## src/rtl/game_cmd_pkg.sv

```systemverilog
// Shared command codes, scheduler state encoding and key bit positions
// for the 2048 key-to-command path.
package game_cmd_pkg;

    typedef logic [2:0] cmd_code_t;

    localparam cmd_code_t CMD_UP      = 3'd0;
    localparam cmd_code_t CMD_DOWN    = 3'd1;
    localparam cmd_code_t CMD_LEFT    = 3'd2;
    localparam cmd_code_t CMD_RIGHT   = 3'd3;
    localparam cmd_code_t CMD_RESTART = 3'd4;

    localparam int KEY_UP    = 0;
    localparam int KEY_DOWN  = 1;
    localparam int KEY_LEFT  = 2;
    localparam int KEY_RIGHT = 3;

    typedef enum logic [1:0] {
        IDLE,
        ISSUE,
        COOLDOWN
    } state_t;

    function automatic logic [1:0] onehot_to_idx(input logic [3:0] oh);
        logic [1:0] idx;
        idx = 2'd0;
        for (int i = 0; i < 4; i++) begin
            if (oh[i]) idx = 2'(i);
        end
        return idx;
    endfunction

endpackage

```

## src/rtl/key_cmd_scheduler_if.sv

```systemverilog
// Valid/ready command channel from the key scheduler to the game engine.
interface key_cmd_scheduler_if;
    import game_cmd_pkg::*;

    logic      cmd_valid;
    cmd_code_t cmd_code;
    logic      cmd_ready;

    modport master (output cmd_valid, output cmd_code, input cmd_ready);
    modport slave  (input cmd_valid, input cmd_code, output cmd_ready);
endinterface

```

## src/rtl/key_cmd_scheduler_rr_arbiter4.sv

```systemverilog
// Combinational 4-way round-robin arbiter: grants the first request found
// searching upward (mod 4) from ptr. The pointer register lives in the parent.
module rr_arbiter4 (
    input  logic [3:0] req,
    input  logic [1:0] ptr,
    output logic [3:0] grant,
    output logic       valid
);

    always_comb begin
        // NOTE: every combinational output gets a default first so no path leaves it unassigned (no latch).
        grant = 4'b0000;
        valid = 1'b0;
        for (int i = 0; i < 4; i++) begin
            logic [1:0] idx;
            idx = ptr + 2'(i);
            if (!valid && req[idx]) begin
                grant[idx] = 1'b1;
                valid      = 1'b1;
            end
        end
    end

endmodule

```

## src/rtl/key_cmd_scheduler.sv

```systemverilog
// Turns key press pulses, held levels and restart into an ordered command
// stream: round-robin arbitration, one pending slot, cooldown and auto-repeat.
module key_cmd_scheduler
    import game_cmd_pkg::*;
#(
    parameter int HOLD_CYCLES     = 25_000_000,
    parameter int REPEAT_CYCLES   = 10_000_000,
    parameter int COOLDOWN_CYCLES = 4,
    parameter int CNT_W           = 25
) (
    input  logic                  clk,
    input  logic                  reset,
    input  logic [3:0]            key_pos,
    input  logic [3:0]            key_level,
    input  logic                  restart_pos,
    key_cmd_scheduler_if.master   cmd,
    output logic                  busy,
    output logic [7:0]            drop_cnt
);

    localparam bit NO_COOLDOWN = (COOLDOWN_CYCLES == 0);

    state_t            state, state_d;
    logic              valid_q, valid_d;
    cmd_code_t         code_q, code_d;
    logic              pend_full, pend_full_d;
    cmd_code_t         pend_code, pend_code_d;
    logic [CNT_W-1:0]  cool_cnt, cool_d;
    logic [1:0]        rr_ptr;
    logic              rep_active;
    logic [1:0]        rep_dir;
    logic [CNT_W-1:0]  rep_cnt;

    logic [3:0] grant;
    logic       grant_valid;
    logic [1:0] grant_idx;
    logic       held, rep_fire;
    logic       ev_valid, dir_grant;
    cmd_code_t  ev_code;
    logic       accept, rule_now, issue_load, drop_inc;

    rr_arbiter4 u_arb (
        .req   (key_pos),
        .ptr   (rr_ptr),
        .grant (grant),
        .valid (grant_valid)
    );

    assign grant_idx = onehot_to_idx(grant);
    // The timer only runs while the repeat key is the sole key held down.
    assign held      = rep_active && (key_level == (4'b0001 << rep_dir));
    assign rep_fire  = held && (rep_cnt == CNT_W'(1));

    always_comb begin
        ev_valid  = 1'b1;
        ev_code   = CMD_RESTART;
        dir_grant = 1'b0;
        if (restart_pos) begin
            ev_code = CMD_RESTART;
        end else if (grant_valid) begin
            ev_code   = {1'b0, grant_idx};
            dir_grant = 1'b1;
        end else if (rep_fire) begin
            ev_code = {1'b0, rep_dir};
        end else begin
            ev_valid = 1'b0;
        end
    end

    assign accept   = (state == ISSUE) && valid_q && cmd.cmd_ready;
    assign rule_now = (accept && NO_COOLDOWN) ||
                      ((state == COOLDOWN) && (cool_cnt == CNT_W'(1)));

    always_comb begin
        state_d     = state;
        valid_d     = valid_q;
        code_d      = code_q;
        pend_full_d = pend_full;
        pend_code_d = pend_code;
        cool_d      = cool_cnt;
        issue_load  = 1'b0;
        drop_inc    = 1'b0;
        case (state)
            IDLE: begin
                if (ev_valid) begin
                    state_d    = ISSUE;
                    valid_d    = 1'b1;
                    code_d     = ev_code;
                    issue_load = 1'b1;
                end
            end
            default: begin
                if (accept) begin
                    valid_d = 1'b0;
                    if (!NO_COOLDOWN) begin
                        state_d = COOLDOWN;
                        cool_d  = CNT_W'(COOLDOWN_CYCLES);
                    end
                end
                if (state == COOLDOWN) cool_d = cool_cnt - CNT_W'(1);
                if (rule_now) begin
                    // Pending entry leaves first; a same-cycle event takes the freed slot.
                    if (pend_full) begin
                        state_d     = ISSUE;
                        valid_d     = 1'b1;
                        code_d      = pend_code;
                        issue_load  = 1'b1;
                        pend_full_d = ev_valid;
                        pend_code_d = ev_code;
                    end else if (ev_valid) begin
                        state_d    = ISSUE;
                        valid_d    = 1'b1;
                        code_d     = ev_code;
                        issue_load = 1'b1;
                    end else begin
                        state_d = IDLE;
                    end
                end else if (ev_valid) begin
                    if (!pend_full) begin
                        pend_full_d = 1'b1;
                        pend_code_d = ev_code;
                    end else if (ev_code == CMD_RESTART) begin
                        pend_code_d = CMD_RESTART;
                        drop_inc    = (pend_code != CMD_RESTART);
                    end else begin
                        drop_inc = 1'b1;
                    end
                end
            end
        endcase
    end

    always_ff @(posedge clk or negedge reset) begin
        if (!reset) begin
            state      <= IDLE;
            valid_q    <= 1'b0;
            code_q     <= CMD_UP;
            pend_full  <= 1'b0;
            pend_code  <= CMD_UP;
            cool_cnt   <= '0;
            rr_ptr     <= 2'd0;
            rep_active <= 1'b0;
            rep_dir    <= 2'd0;
            rep_cnt    <= '0;
            drop_cnt   <= 8'd0;
        end else begin
            // NOTE: state registers use non-blocking assignments so every flop samples pre-edge values.
            state     <= state_d;
            valid_q   <= valid_d;
            code_q    <= code_d;
            pend_full <= pend_full_d;
            pend_code <= pend_code_d;
            cool_cnt  <= cool_d;
            if (dir_grant) rr_ptr <= grant_idx + 2'd1;
            if (drop_inc && drop_cnt != 8'hFF) drop_cnt <= drop_cnt + 8'd1;

            if (dir_grant) begin
                rep_active <= 1'b1;
                rep_dir    <= grant_idx;
                rep_cnt    <= CNT_W'(HOLD_CYCLES);
            end else if (issue_load && code_d == CMD_RESTART) begin
                rep_active <= 1'b0;
            end else if (held) begin
                rep_cnt <= rep_fire ? CNT_W'(REPEAT_CYCLES) : rep_cnt - CNT_W'(1);
            end else begin
                rep_active <= 1'b0;
            end
        end
    end

    assign cmd.cmd_valid = valid_q;
    assign cmd.cmd_code  = code_q;
    assign busy          = (state != IDLE) || pend_full;

endmodule

```

## src/flat_wrapper.sv

```systemverilog
// flat-port wrapper written by rule: the top's interface ports become plain ports
module key_cmd_scheduler_flat import game_cmd_pkg::*;
#(
    parameter int HOLD_CYCLES     = 25_000_000,
    parameter int REPEAT_CYCLES   = 10_000_000,
    parameter int COOLDOWN_CYCLES = 4,
    parameter int CNT_W           = 25
)
  (clk, reset, key_pos, key_level, restart_pos, busy, drop_cnt, cmd_cmd_valid, cmd_cmd_code, cmd_cmd_ready);
  key_cmd_scheduler_if cmd_i ();
  input  logic clk;
  input  logic reset;
  input  logic [3:0] key_pos;
  input  logic [3:0] key_level;
  input  logic restart_pos;
  output logic busy;
  output logic [7:0] drop_cnt;
  output wire logic [$bits(cmd_i.cmd_valid)-1:0] cmd_cmd_valid;
  output wire logic [$bits(cmd_i.cmd_code)-1:0] cmd_cmd_code;
  input wire logic [$bits(cmd_i.cmd_ready)-1:0] cmd_cmd_ready;
  assign cmd_cmd_valid = cmd_i.cmd_valid;
  assign cmd_cmd_code = cmd_i.cmd_code;
  assign cmd_i.cmd_ready = cmd_cmd_ready;
  key_cmd_scheduler #(.HOLD_CYCLES(HOLD_CYCLES), .REPEAT_CYCLES(REPEAT_CYCLES), .COOLDOWN_CYCLES(COOLDOWN_CYCLES), .CNT_W(CNT_W)) u_core (.clk(clk), .reset(reset), .key_pos(key_pos), .key_level(key_level), .restart_pos(restart_pos), .cmd(cmd_i), .busy(busy), .drop_cnt(drop_cnt));
endmodule
```

## config.mk

```make
export PLATFORM = asap7
export DESIGN_NAME = key_cmd_scheduler_flat
export DESIGN_NICKNAME = d
export VERILOG_FILES = /design/src/rtl/game_cmd_pkg.sv /design/src/rtl/key_cmd_scheduler_if.sv /design/src/rtl/key_cmd_scheduler_rr_arbiter4.sv /design/src/rtl/key_cmd_scheduler.sv /design/src/flat_wrapper.sv
export SDC_FILE = /design/constraint.sdc
export NUM_CORES = 1
export LEC_CHECK = 0
export BUFFER_PORTS_ARGS = -buffer_cell BUFx2_ASAP7_75t_R
export CAP_MARGIN = 5
export CELL_PAD_IN_SITES_DETAIL_PLACEMENT = 2
export CELL_PAD_IN_SITES_GLOBAL_PLACEMENT = 2
export CORE_ASPECT_RATIO = 0.7
export CORE_UTILIZATION = 42
export CORNER = TC
export DETAILED_ROUTE_END_ITERATION = 8
export PLACE_DENSITY = 0.89
export SYNTH_ARGS = -nofsm -noshare
export SYNTH_HDL_FRONTEND = slang
export SYNTH_SLANG_ARGS = --single-unit
export TNS_END_PERCENT = 20
```

## constraint.sdc

```tcl
# times in ps, capacitances in fF
create_clock -name clk -period 589 [get_ports clk]
set_clock_uncertainty 5 [all_clocks]
set_input_delay 88.35 -clock clk [delete_from_list [all_inputs] [get_ports clk]]
set_output_delay 88.35 -clock clk [all_outputs]
set_load 2 [all_outputs]
```

==> impl_metrics.yaml, run 1 <==
run_status:
  status: "finished clean"
final_layout:
  fillCellCount: 1000
  multi_input_area_um2: 33.9
  final_nets: 577
  n_antenna_cell: 0
  drive_gt1_frac: 0.239
  areaGrowthSynthToFinish_pct: 11.7
  seqCellArea_um2: 27.7
  utilization: 0.481
routing:
  post_drt_wl_per_cell_um: 2.30
  finalWirelength_mm: 1.49
  firstDrtPassIters: 4
  via_per_inst: 7.50
  first_iter_violations: 136
  dr_wl_m3_um: 686
  route.m4.wl_um: 113
  drc: 0
  wl_m2_um: 659
  antenna_left: 0
  vias: 4840
setup_path:
  critPathMaxStageDelay_ps: 87
  cp_data_arrival_time_ps: 562
  cp_slowest_cell: "OR4x2"
  end_kind: "flop"
  crit_fanout: 23
  worstPathCellList: "AND4x1, AND5x2, AND4x1, OA211x2, NOR2x2, AO21x2, OR4x2, BUFx3, AO31x2, AOI21x1"
  critPathKind: "flop to flop"
  critPathRequiredTime_ps: 630
  start_kind: "flop"
  crit_top_cell: "AND4x1"
floorplan:
  start_util: 0.431
  die-area_um2: 212
  core_um2: 153
  rows: 38
  die_y_um: 12.5
  num_io_pins: 25
  dieWidth_um: 17.0
yosys:
  synthFlopType: "DFFASRHQNx1"
  yosysWarningCount: 1
  synth_cell_type_count: 40
  yosys-top-cells-area: "DFFASRHQNx1 (42%), AO21x1 (5.4%), INVx1 (4.4%)"
  synth_area_um2: 66.1
  synth.largest_area_cell: "DFFASRHQNx1"
  postSynthAreaPerCell_um2: 0.140
  ys_seq_area_frac: 0.418
  syn_inst: 473
  synth_top_cell_area_share: 0.418
  async_flop_share: 1.00
  ys_seq_elements: 73
job:
  drv_cap: 0
cts:
  post_cts_resized: 0
  cts_root_buffer: "BUFx4"
  cts_hold_buffers: 0
  cts_buffer_depth: 2
  tritoncts: "built"
  clkLatencyLatePin_ps: 65
  clock-sinks: 73
  cts_buffers: 9
  cts_max_level: 3
  clkTransAtPathRegs_ps: 24
  postCtsSetupBuffers: 0
power:
  leakagePower_nw: 53.5
  p_per_area_mw_per_mm2: 6730
  vdd_drop_max_uv: 2180
  power_uw: 498
hold_path:
  hold_class: "input pin to asynchronous set/reset pin"
timing:
  hold_viol: 0
  max_freq_mhz: 1920
  fin_crit_ps: 521
  worst_pin_slew_ps: 254
  finalMaxSlewViolations: 0
  finalCritPeriodShare: 0.885
  setup_tns_ps: 0
  setup_viol_count_final: 0
  relSlewSlack: 0.206
  rsz0062_at_grt: "no"
global_routing:
  grt_pass1_vias: 4689
  grt.total_usage: 0.0893
  grt_pass1_wl_mm: 2.39
  grt_use_m2: 0.224
  grt_overflow: 0
  grt_busiest_layer: "M2"
  grt_max_degree: 42
  use_m4: 0.0267
  m3_usage: 0.166
place:
  gp_congestion: 0.578
  place.detailed.hpwl_mm: 1.09
  numPortBuffers: 24
## power by group
part	switching (mW)	internal, mW
Sequential	0.0422	0.170
Clock	0.0537	0.0576
Combinational	0.0893	0.0850
## layout by cell type, fill, tap and decap left out, drive strengths merged, types with 11 or more instances in the layout
cell type	n
OAI21	12
OR3	22
OA211	12
AOI21	16
AND3	29
AND5	14
OR4	11
AND2	21
AO31	11
DFFASRHQN	73
INV	69
AND4	26
BUF	40
AO21	42
OA21	19
OR2	13
TIEHI	73
NAND2	26
## synthesized netlist by cell type, drive strengths merged (2+ instances only)
cell	count
AND2	21
AND3	29
AND4	26
AND5	14
AO21	42
AO31	11
AOI21	16
AOI211	5
BUF	18
DFFASRHQN	73
INV	67
NAND2	26
NAND3	3
NOR2	10
OA21	19
OA211	12
OA31	2
OAI21	12
OAI22	3
OR2	13
OR3	22
OR4	11
OR5	4
XNOR2	7
## sequential cells by signal, summed over array words and instances, names as in the netlist
| name | cells |
|---|---|
| u_core.cmd.cmd_code | 3 |
| u_core.cmd.cmd_valid | 1 |
| u_core.cool_cnt | 25 |
| u_core.drop_cnt | 8 |
| u_core.pend_code | 3 |
| u_core.pend_full | 1 |
| u_core.rep_active | 1 |
| u_core.rep_cnt | 25 |
| u_core.rep_dir | 2 |
| u_core.rr_ptr | 2 |
| u_core.state | 2 |
## metal layers
layer,share of wire,vias to the layer above
M1,-,1796
M2,0.44,2820
M3,0.46,203
M4,0.076,21
M5,0.018,0
M6,0,0
M7,0,-
## logic make-up after synthesis
kind of cell / share of synthesized area
XOR/XNOR: 0.0170
AO/OA/AOI/OAI: 0.233
flip-flops: 0.418
AND/OR/NAND/NOR: 0.263
other: 0.000661
buffers and inverters: 0.0679
## critical path: cells and delay by family, from the launching register on
family,cells,cell delay [ps]
compound gates,4,119
buf+inv,1,49
flops,1,78
simple gates,5,243
## layout make-up
| type | instances | share of cell area |
|---|---|---|
| clock buffers | 13 | 0.0235 |
| clock inverters | 2 | 0.00257 |
| inverters | 67 | 0.0399 |
| multi-input cells | 314 | 0.459 |
| flip-flops and latches | 73 | 0.375 |
| well taps | 76 | 0.0300 |
| tie cells | 73 | 0.0432 |
| repair buffers | 27 | 0.0272 |
## path summary, 6_finish.rpt
check / startpoint / end / slack [ps] / depth (start not counted)
setup / recovery: u_core.rep_cnt[12]$_DFFE_PN0P_ / u_core.rep_cnt[1]$_DFFE_PN0P_ / 68 / 10
hold / removal: reset / u_core.cool_cnt[13]$_DFFE_PN0P_ / 39 / 1
setup reg to reg: u_core.rep_cnt[12]$_DFFE_PN0P_ / u_core.rep_cnt[1]$_DFFE_PN0P_ / 68 / 10
hold reg to reg: u_core.pend_code[1]$_DFFE_PN0P_ / u_core.pend_code[1]$_DFFE_PN0P_ / 53 / 1
max in group asynchronous: reset / u_core.rep_cnt[9]$_DFFE_PN0P_ / 415 / 2
min in group clk: u_core.pend_code[1]$_DFFE_PN0P_ / u_core.pend_code[1]$_DFFE_PN0P_ / 53 / 1
## stage by stage
stage,hold WS [ps],setup slack [ps],cells,cell area (um2)
global placement,52.3,79.7,630,72.0
global route,41.5,56.8,645,73.9
detailed placement,53.5,70.1,630,72.0
finish,38.7,67.5,645,73.9
floorplan,49.7,152,545,69.3
CTS,42.4,70.6,645,73.9
Power figures use the tool's default switching activity.
==> inputs of run 2 (changes only) <==
--- a/config.mk
+++ b/config.mk
@@ -14,6 +14,7 @@
 export CORNER = TC
 export DETAILED_ROUTE_END_ITERATION = 8
 export PLACE_DENSITY = 0.89
+export RECOVER_POWER = 50
 export SYNTH_ARGS = -nofsm -noshare
 export SYNTH_HDL_FRONTEND = slang
 export SYNTH_SLANG_ARGS = --single-unit
==> run 2 against run 1 <==
Net effect: die area unchanged; critical path type unchanged; routed wire length increased by 0.47%; register-to-register slack about the same; cell count unchanged; largest power group unchanged.
==> impl_metrics.yaml, run 2 (synthesized netlist as in run 1, its figures left out) <==
setup_path:
  crit_fanout: 23
  cp_data_arrival_time_ps: 563
  end_kind: "flop"
  start_kind: "flop"
  reg2regPathDepth: 10
  critPathRequiredTime_ps: 631
  critPathKind: "flop to flop"
timing:
  worst_pin_slew_ps: 253
  hold_ws_ps: 39.2
  setup_tns_ps: 0
  setup_viol_count_final: 0
  rsz0062_at_grt: "no"
  finalMaxSlewViolations: 0
  max_freq_mhz: 1920
  hold_viol: 0
  fin_crit_ps: 521
  relSlewSlack: 0.210
  finalCritPeriodShare: 0.885
floorplan:
  dieWidth_um: 17.0
  die-area_um2: 212
  rows: 38
  die_y_um: 12.5
  core_um2: 153
  num_io_pins: 25
  start_util: 0.431
cts:
  cts_buffer_depth: 2
  post_cts_resized: 0
  clock-sinks: 73
  clkLatencyLatePin_ps: 65
  tritoncts: "built"
  cts_buffers: 9
  cts_root_buffer: "BUFx4"
  clkTransAtPathRegs_ps: 23
  postCtsSetupBuffers: 0
  cts_hold_buffers: 0
  cts_max_level: 3
final_layout:
  reg.largest.list: "u_core.cool_cnt x25, u_core.rep_cnt x25, u_core.drop_cnt x8"
  final_nets: 577
  multi_input_area_um2: 33.9
  fin_area_um2: 73.9
  seqCellArea_um2: 27.7
  n_antenna_cell: 0
  most-common-layout-cells: "DFFASRHQNx1 (73), TIEHIx1 (73), INVx1 (66)"
  layout.cells.non_filler: 645
  drive_gt1_frac: 0.239
  fillCellCount: 1001
  areaGrowthSynthToFinish_pct: 11.7
  utilization: 0.481
global_routing:
  grt.total_usage: 0.0893
  grt_max_degree: 42
  grt_pass1_vias: 4689
  grt_pass1_wl_mm: 2.39
  grt_overflow: 0
power:
  clockPowerShare: 0.224
  p_sw_uw: 185
  pwr-share-seq: 0.426
  vdd_drop_max_uv: 2180
  combPwrFrac: 0.350
  switching_share: 0.372
  p_int_uw: 312
  p_per_area_mw_per_mm2: 6740
  leakagePower_nw: 53.5
routing:
  route.m4.wl_um: 111
  via_per_inst: 7.49
  drc: 0
  first_iter_violations: 154
  post_drt_wl_per_cell_um: 2.31
  wl_m2_um: 660
  firstDrtPassIters: 3
  dr_wl_m3_um: 693
  vias: 4829
  finalWirelength_mm: 1.49
  antenna_left: 0
place:
  place_area_um2: 72.0
  numPortBuffers: 24
  gp_congestion: 0.578
  placedCellCount: 630
  place.detailed.hpwl_mm: 1.09
run_status:
  status: "finished clean"
job:
  drv_cap: 0
hold_path:
  hold_class: "input pin to asynchronous set/reset pin"
==> run 2: critical path, cell delays in order, from the launching register on <==
cell and delay [ps]:
DFFASRHQNx1 77, AND4x1 48, AND5x1 44, AND4x1 42
OA211x2 49, NOR2x2 23, AO21x2 32, OR4x2 87
BUFx3 49, AND4x1 25, AOI21x1 14
==> run 2: final timing paths <==
check,from,endpoint,slack (ps)
max in group asynchronous,reset,u_core.cool_cnt[14]$_DFFE_PN0P_,391
hold / removal,reset,u_core.cool_cnt[13]$_DFFE_PN0P_,39
hold reg to reg,u_core.pend_code[1]$_DFFE_PN0P_,u_core.pend_code[1]$_DFFE_PN0P_,53
setup / recovery,u_core.rep_cnt[3]$_DFFE_PN0P_,u_core.rep_cnt[24]$_DFFE_PN0P_,68
min in group clk,u_core.pend_code[1]$_DFFE_PN0P_,u_core.pend_code[1]$_DFFE_PN0P_,53
setup reg to reg,u_core.rep_cnt[3]$_DFFE_PN0P_,u_core.rep_cnt[24]$_DFFE_PN0P_,68
==> run 2: metal layers <==
metal | track usage | vias to the layer above | share of wire
M7 | 0 | - | 0
M6 | 0 | 0 | 0
M5 | 0.0223 | 0 | 0.019
M4 | 0.0267 | 22 | 0.074
M3 | 0.166 | 197 | 0.46
M2 | 0.224 | 2814 | 0.44
M1 | - | 1796 | -
==> run 2: per-stage QoR <==
stage	setup WS, ps	power (mW)
5_1_grt	56.8	0.516
4_1_cts	70.6	0.500
2_1_floorplan	152	0.352
3_3_place_gp	79.7	0.384
6_report	67.5	0.498
3_5_place_dp	70.1	0.390
==> run 2: cell type report <==
cell class	count	area share
well taps	76	0.0300
flip-flops and latches	73	0.375
multi-input cells	314	0.459
clock inverters	2	0.00257
clock buffers	13	0.0235
repair buffers	27	0.0270
tie cells	73	0.0432
inverters	67	0.0399
==> run 2: power by group through the flow <==
stage / clock network, mW / registers (mW) / logic [mW]
3_5_place_dp: 0 / 0.215 / 0.175
3_3_place_gp: 0 / 0.214 / 0.170
2_1_floorplan: 0 / 0.206 / 0.145
4_1_cts: 0.113 / 0.212 / 0.175
6_report: 0.111 / 0.212 / 0.174
5_1_grt: 0.117 / 0.215 / 0.184
==> inputs of run 3 (changes only) <==
--- a/config.mk
+++ b/config.mk
@@ -10,10 +10,11 @@
 export CELL_PAD_IN_SITES_DETAIL_PLACEMENT = 2
 export CELL_PAD_IN_SITES_GLOBAL_PLACEMENT = 2
 export CORE_ASPECT_RATIO = 0.7
-export CORE_UTILIZATION = 42
+export CORE_UTILIZATION = 46
 export CORNER = TC
 export DETAILED_ROUTE_END_ITERATION = 8
-export PLACE_DENSITY = 0.89
+export GPL_TIMING_DRIVEN = 0
+export PLACE_DENSITY = 0.95
 export RECOVER_POWER = 50
 export SYNTH_ARGS = -nofsm -noshare
 export SYNTH_HDL_FRONTEND = slang
==> constraint.sdc (replaced) <==
# times in ps, capacitances in fF
create_clock -name clk -period 610 [get_ports clk]
set_clock_uncertainty 5 [all_clocks]
set_input_delay 91.5 -clock clk [delete_from_list [all_inputs] [get_ports clk]]
set_output_delay 91.5 -clock clk [all_outputs]
set_load 2 [all_outputs]
==> run 3 against run 2 <==
Net effect: register-to-register slack better by 47 ps; highest routed layer unchanged; hold slack lost 8.4 ps; worst setup slack better by 47 ps; power shrank 2.0%; critical path depth is 1 higher.
==> impl_metrics.yaml, run 3 (synthesized netlist as in run 1, its figures left out) <==
run_status:
  status: "finished clean"
routing:
  dr_wl_m3_um: 918
  wl_m2_um: 693
  route.m4.wl_um: 158
  firstDrtPassIters: 4
  top_layer: "M5"
  finalWirelength_mm: 1.80
  via_per_inst: 7.98
  drc: 0
  antenna_left: 0
  first_iter_violations: 132
  vias: 5256
  post_drt_wl_per_cell_um: 2.73
final_layout:
  fillCellCount: 921
  multi_input_area_um2: 33.9
  drive_gt1_frac: 0.262
  areaGrowthSynthToFinish_pct: 13.7
  most-common-layout-cells: "DFFASRHQNx1 (73), TIEHIx1 (73), INVx1 (66)"
  fin_area_um2: 75.2
  reg.largest.list: "u_core.cool_cnt x25, u_core.rep_cnt x25, u_core.drop_cnt x8"
  seqCellArea_um2: 27.7
  n_antenna_cell: 0
  final_nets: 594
place:
  gp_congestion: 0.574
  numPortBuffers: 24
  place_area_um2: 73.7
  place.detailed.hpwl_mm: 1.14
power:
  p_per_area_mw_per_mm2: 6490
  leakagePower_nw: 56.0
  vdd_drop_max_uv: 1870
floorplan:
  die-area_um2: 196
  num_io_pins: 25
  start_util: 0.477
  die_y_um: 12.0
  rows: 36
  dieWidth_um: 16.3
  core_um2: 139
setup_path:
  critPathMaxStageDelay_ps: 79
  reg2regPathDepth: 11
  worstPathCellList: "AND4x1, AND5x2, AND4x1, OA211x2, BUFx6f, NOR2x2, AO21x2, OR4x2, BUFx3, NAND2x1, OA211x2"
  end_kind: "flop"
  start_kind: "flop"
  critPathKind: "flop to flop"
  crit_fanout: 10
  cp_slowest_cell: "DFFASRHQNx1"
  critPathRequiredTime_ps: 653
  cp_data_arrival_time_ps: 538
  ff2ff_setup_slack_ps: 114
global_routing:
  grt.total_usage: 0.113
  grt_overflow: 0
  grt_pass1_vias: 5067
  grt_max_degree: 32
  grt_pass1_wl_mm: 2.85
cts:
  cts_max_level: 3
  tritoncts: "built"
  clkTransAtPathRegs_ps: 24
  cts_hold_buffers: 0
  postCtsSetupBuffers: 0
  clkLatencyLatePin_ps: 65
  clock-sinks: 73
  cts_buffer_depth: 2
  cts_buffers: 9
  cts_root_buffer: "BUFx4"
  post_cts_resized: 0
timing:
  rsz0062_at_grt: "no"
  setup_viol_count_final: 0
  max_freq_mhz: 2020
  setup_tns_ps: 0
  finalMaxSlewViolations: 0
  relSlewSlack: 0.534
  fin_crit_ps: 496
  finalCritPeriodShare: 0.812
  worst_pin_slew_ps: 149
  hold_viol: 0
hold_path:
  hold_class: "input pin to asynchronous set/reset pin"
job:
  drv_cap: 0
[run 3: routing by layer]
| layer | GRT usage | up-vias |
|---|---|---|
| M4 | 0.0260 | 36 |
| M3 | 0.233 | 352 |
| M6 | 0 | 0 |
| M1 | - | 1831 |
| M5 | 0.0215 | 0 |
| M7 | 0 | - |
| M2 | 0.270 | 3037 |
[run 3: worst max-delay path, delay by kind of cell (launching register included)]
kind                   cells  cell delay [ps]
flip-flops                 1               79
AND/OR/NAND/NOR            6              232
AO/OA/AOI/OAI              3               97
buffers and inverters      2               59
[run 3: where the power goes]
| group | internal [mW] | switching (mW) |
|---|---|---|
| clock | 0.0519 | 0.0537 |
| combinational | 0.0847 | 0.0930 |
| sequential | 0.164 | 0.0409 |
| total | 0.301 | 0.188 |
[run 3: cell type report]
| type | count | share of cell area |
|---|---|---|
| well taps | 72 | 0.0279 |
| clock buffers | 13 | 0.0219 |
| clock inverters | 3 | 0.00330 |
| plain buffers | 18 | 0.0206 |
| repair buffers | 26 | 0.0252 |
| multi-input cells | 314 | 0.451 |
| flip-flops and latches | 73 | 0.368 |
| inverters | 67 | 0.0392 |
| tie cells | 73 | 0.0425 |
[run 3: final timing paths]
check | start | endpoint
setup / recovery | u_core.rep_cnt[12]$_DFFE_PN0P_ | u_core.rep_cnt[7]$_DFFE_PN0P_
hold / removal | reset | u_core.cool_cnt[15]$_DFFE_PN0P_
setup reg to reg | u_core.rep_cnt[12]$_DFFE_PN0P_ | u_core.rep_cnt[7]$_DFFE_PN0P_
hold reg to reg | u_core.pend_code[1]$_DFFE_PN0P_ | u_core.pend_code[1]$_DFFE_PN0P_
max in group asynchronous | reset | u_core.drop_cnt[3]$_DFFE_PN0P_
min in group clk | u_core.pend_code[1]$_DFFE_PN0P_ | u_core.pend_code[1]$_DFFE_PN0P_
[run 3: through the flow]
step / std cells / utilization / hold slack (ps) / setup slack [ps] / power [mW]
floorplan: 545 / - / 49.7 / 173 / 0.339
global placement: 641 / 0.528 / 51.9 / 135 / 0.372
detailed placement: 643 / 0.532 / 52.6 / 131 / 0.380
CTS: 659 / 0.546 / 35.2 / 122 / 0.488
global route: 659 / 0.543 / 30.7 / 105 / 0.503
finish: 659 / 0.543 / 30.7 / 114 / 0.488
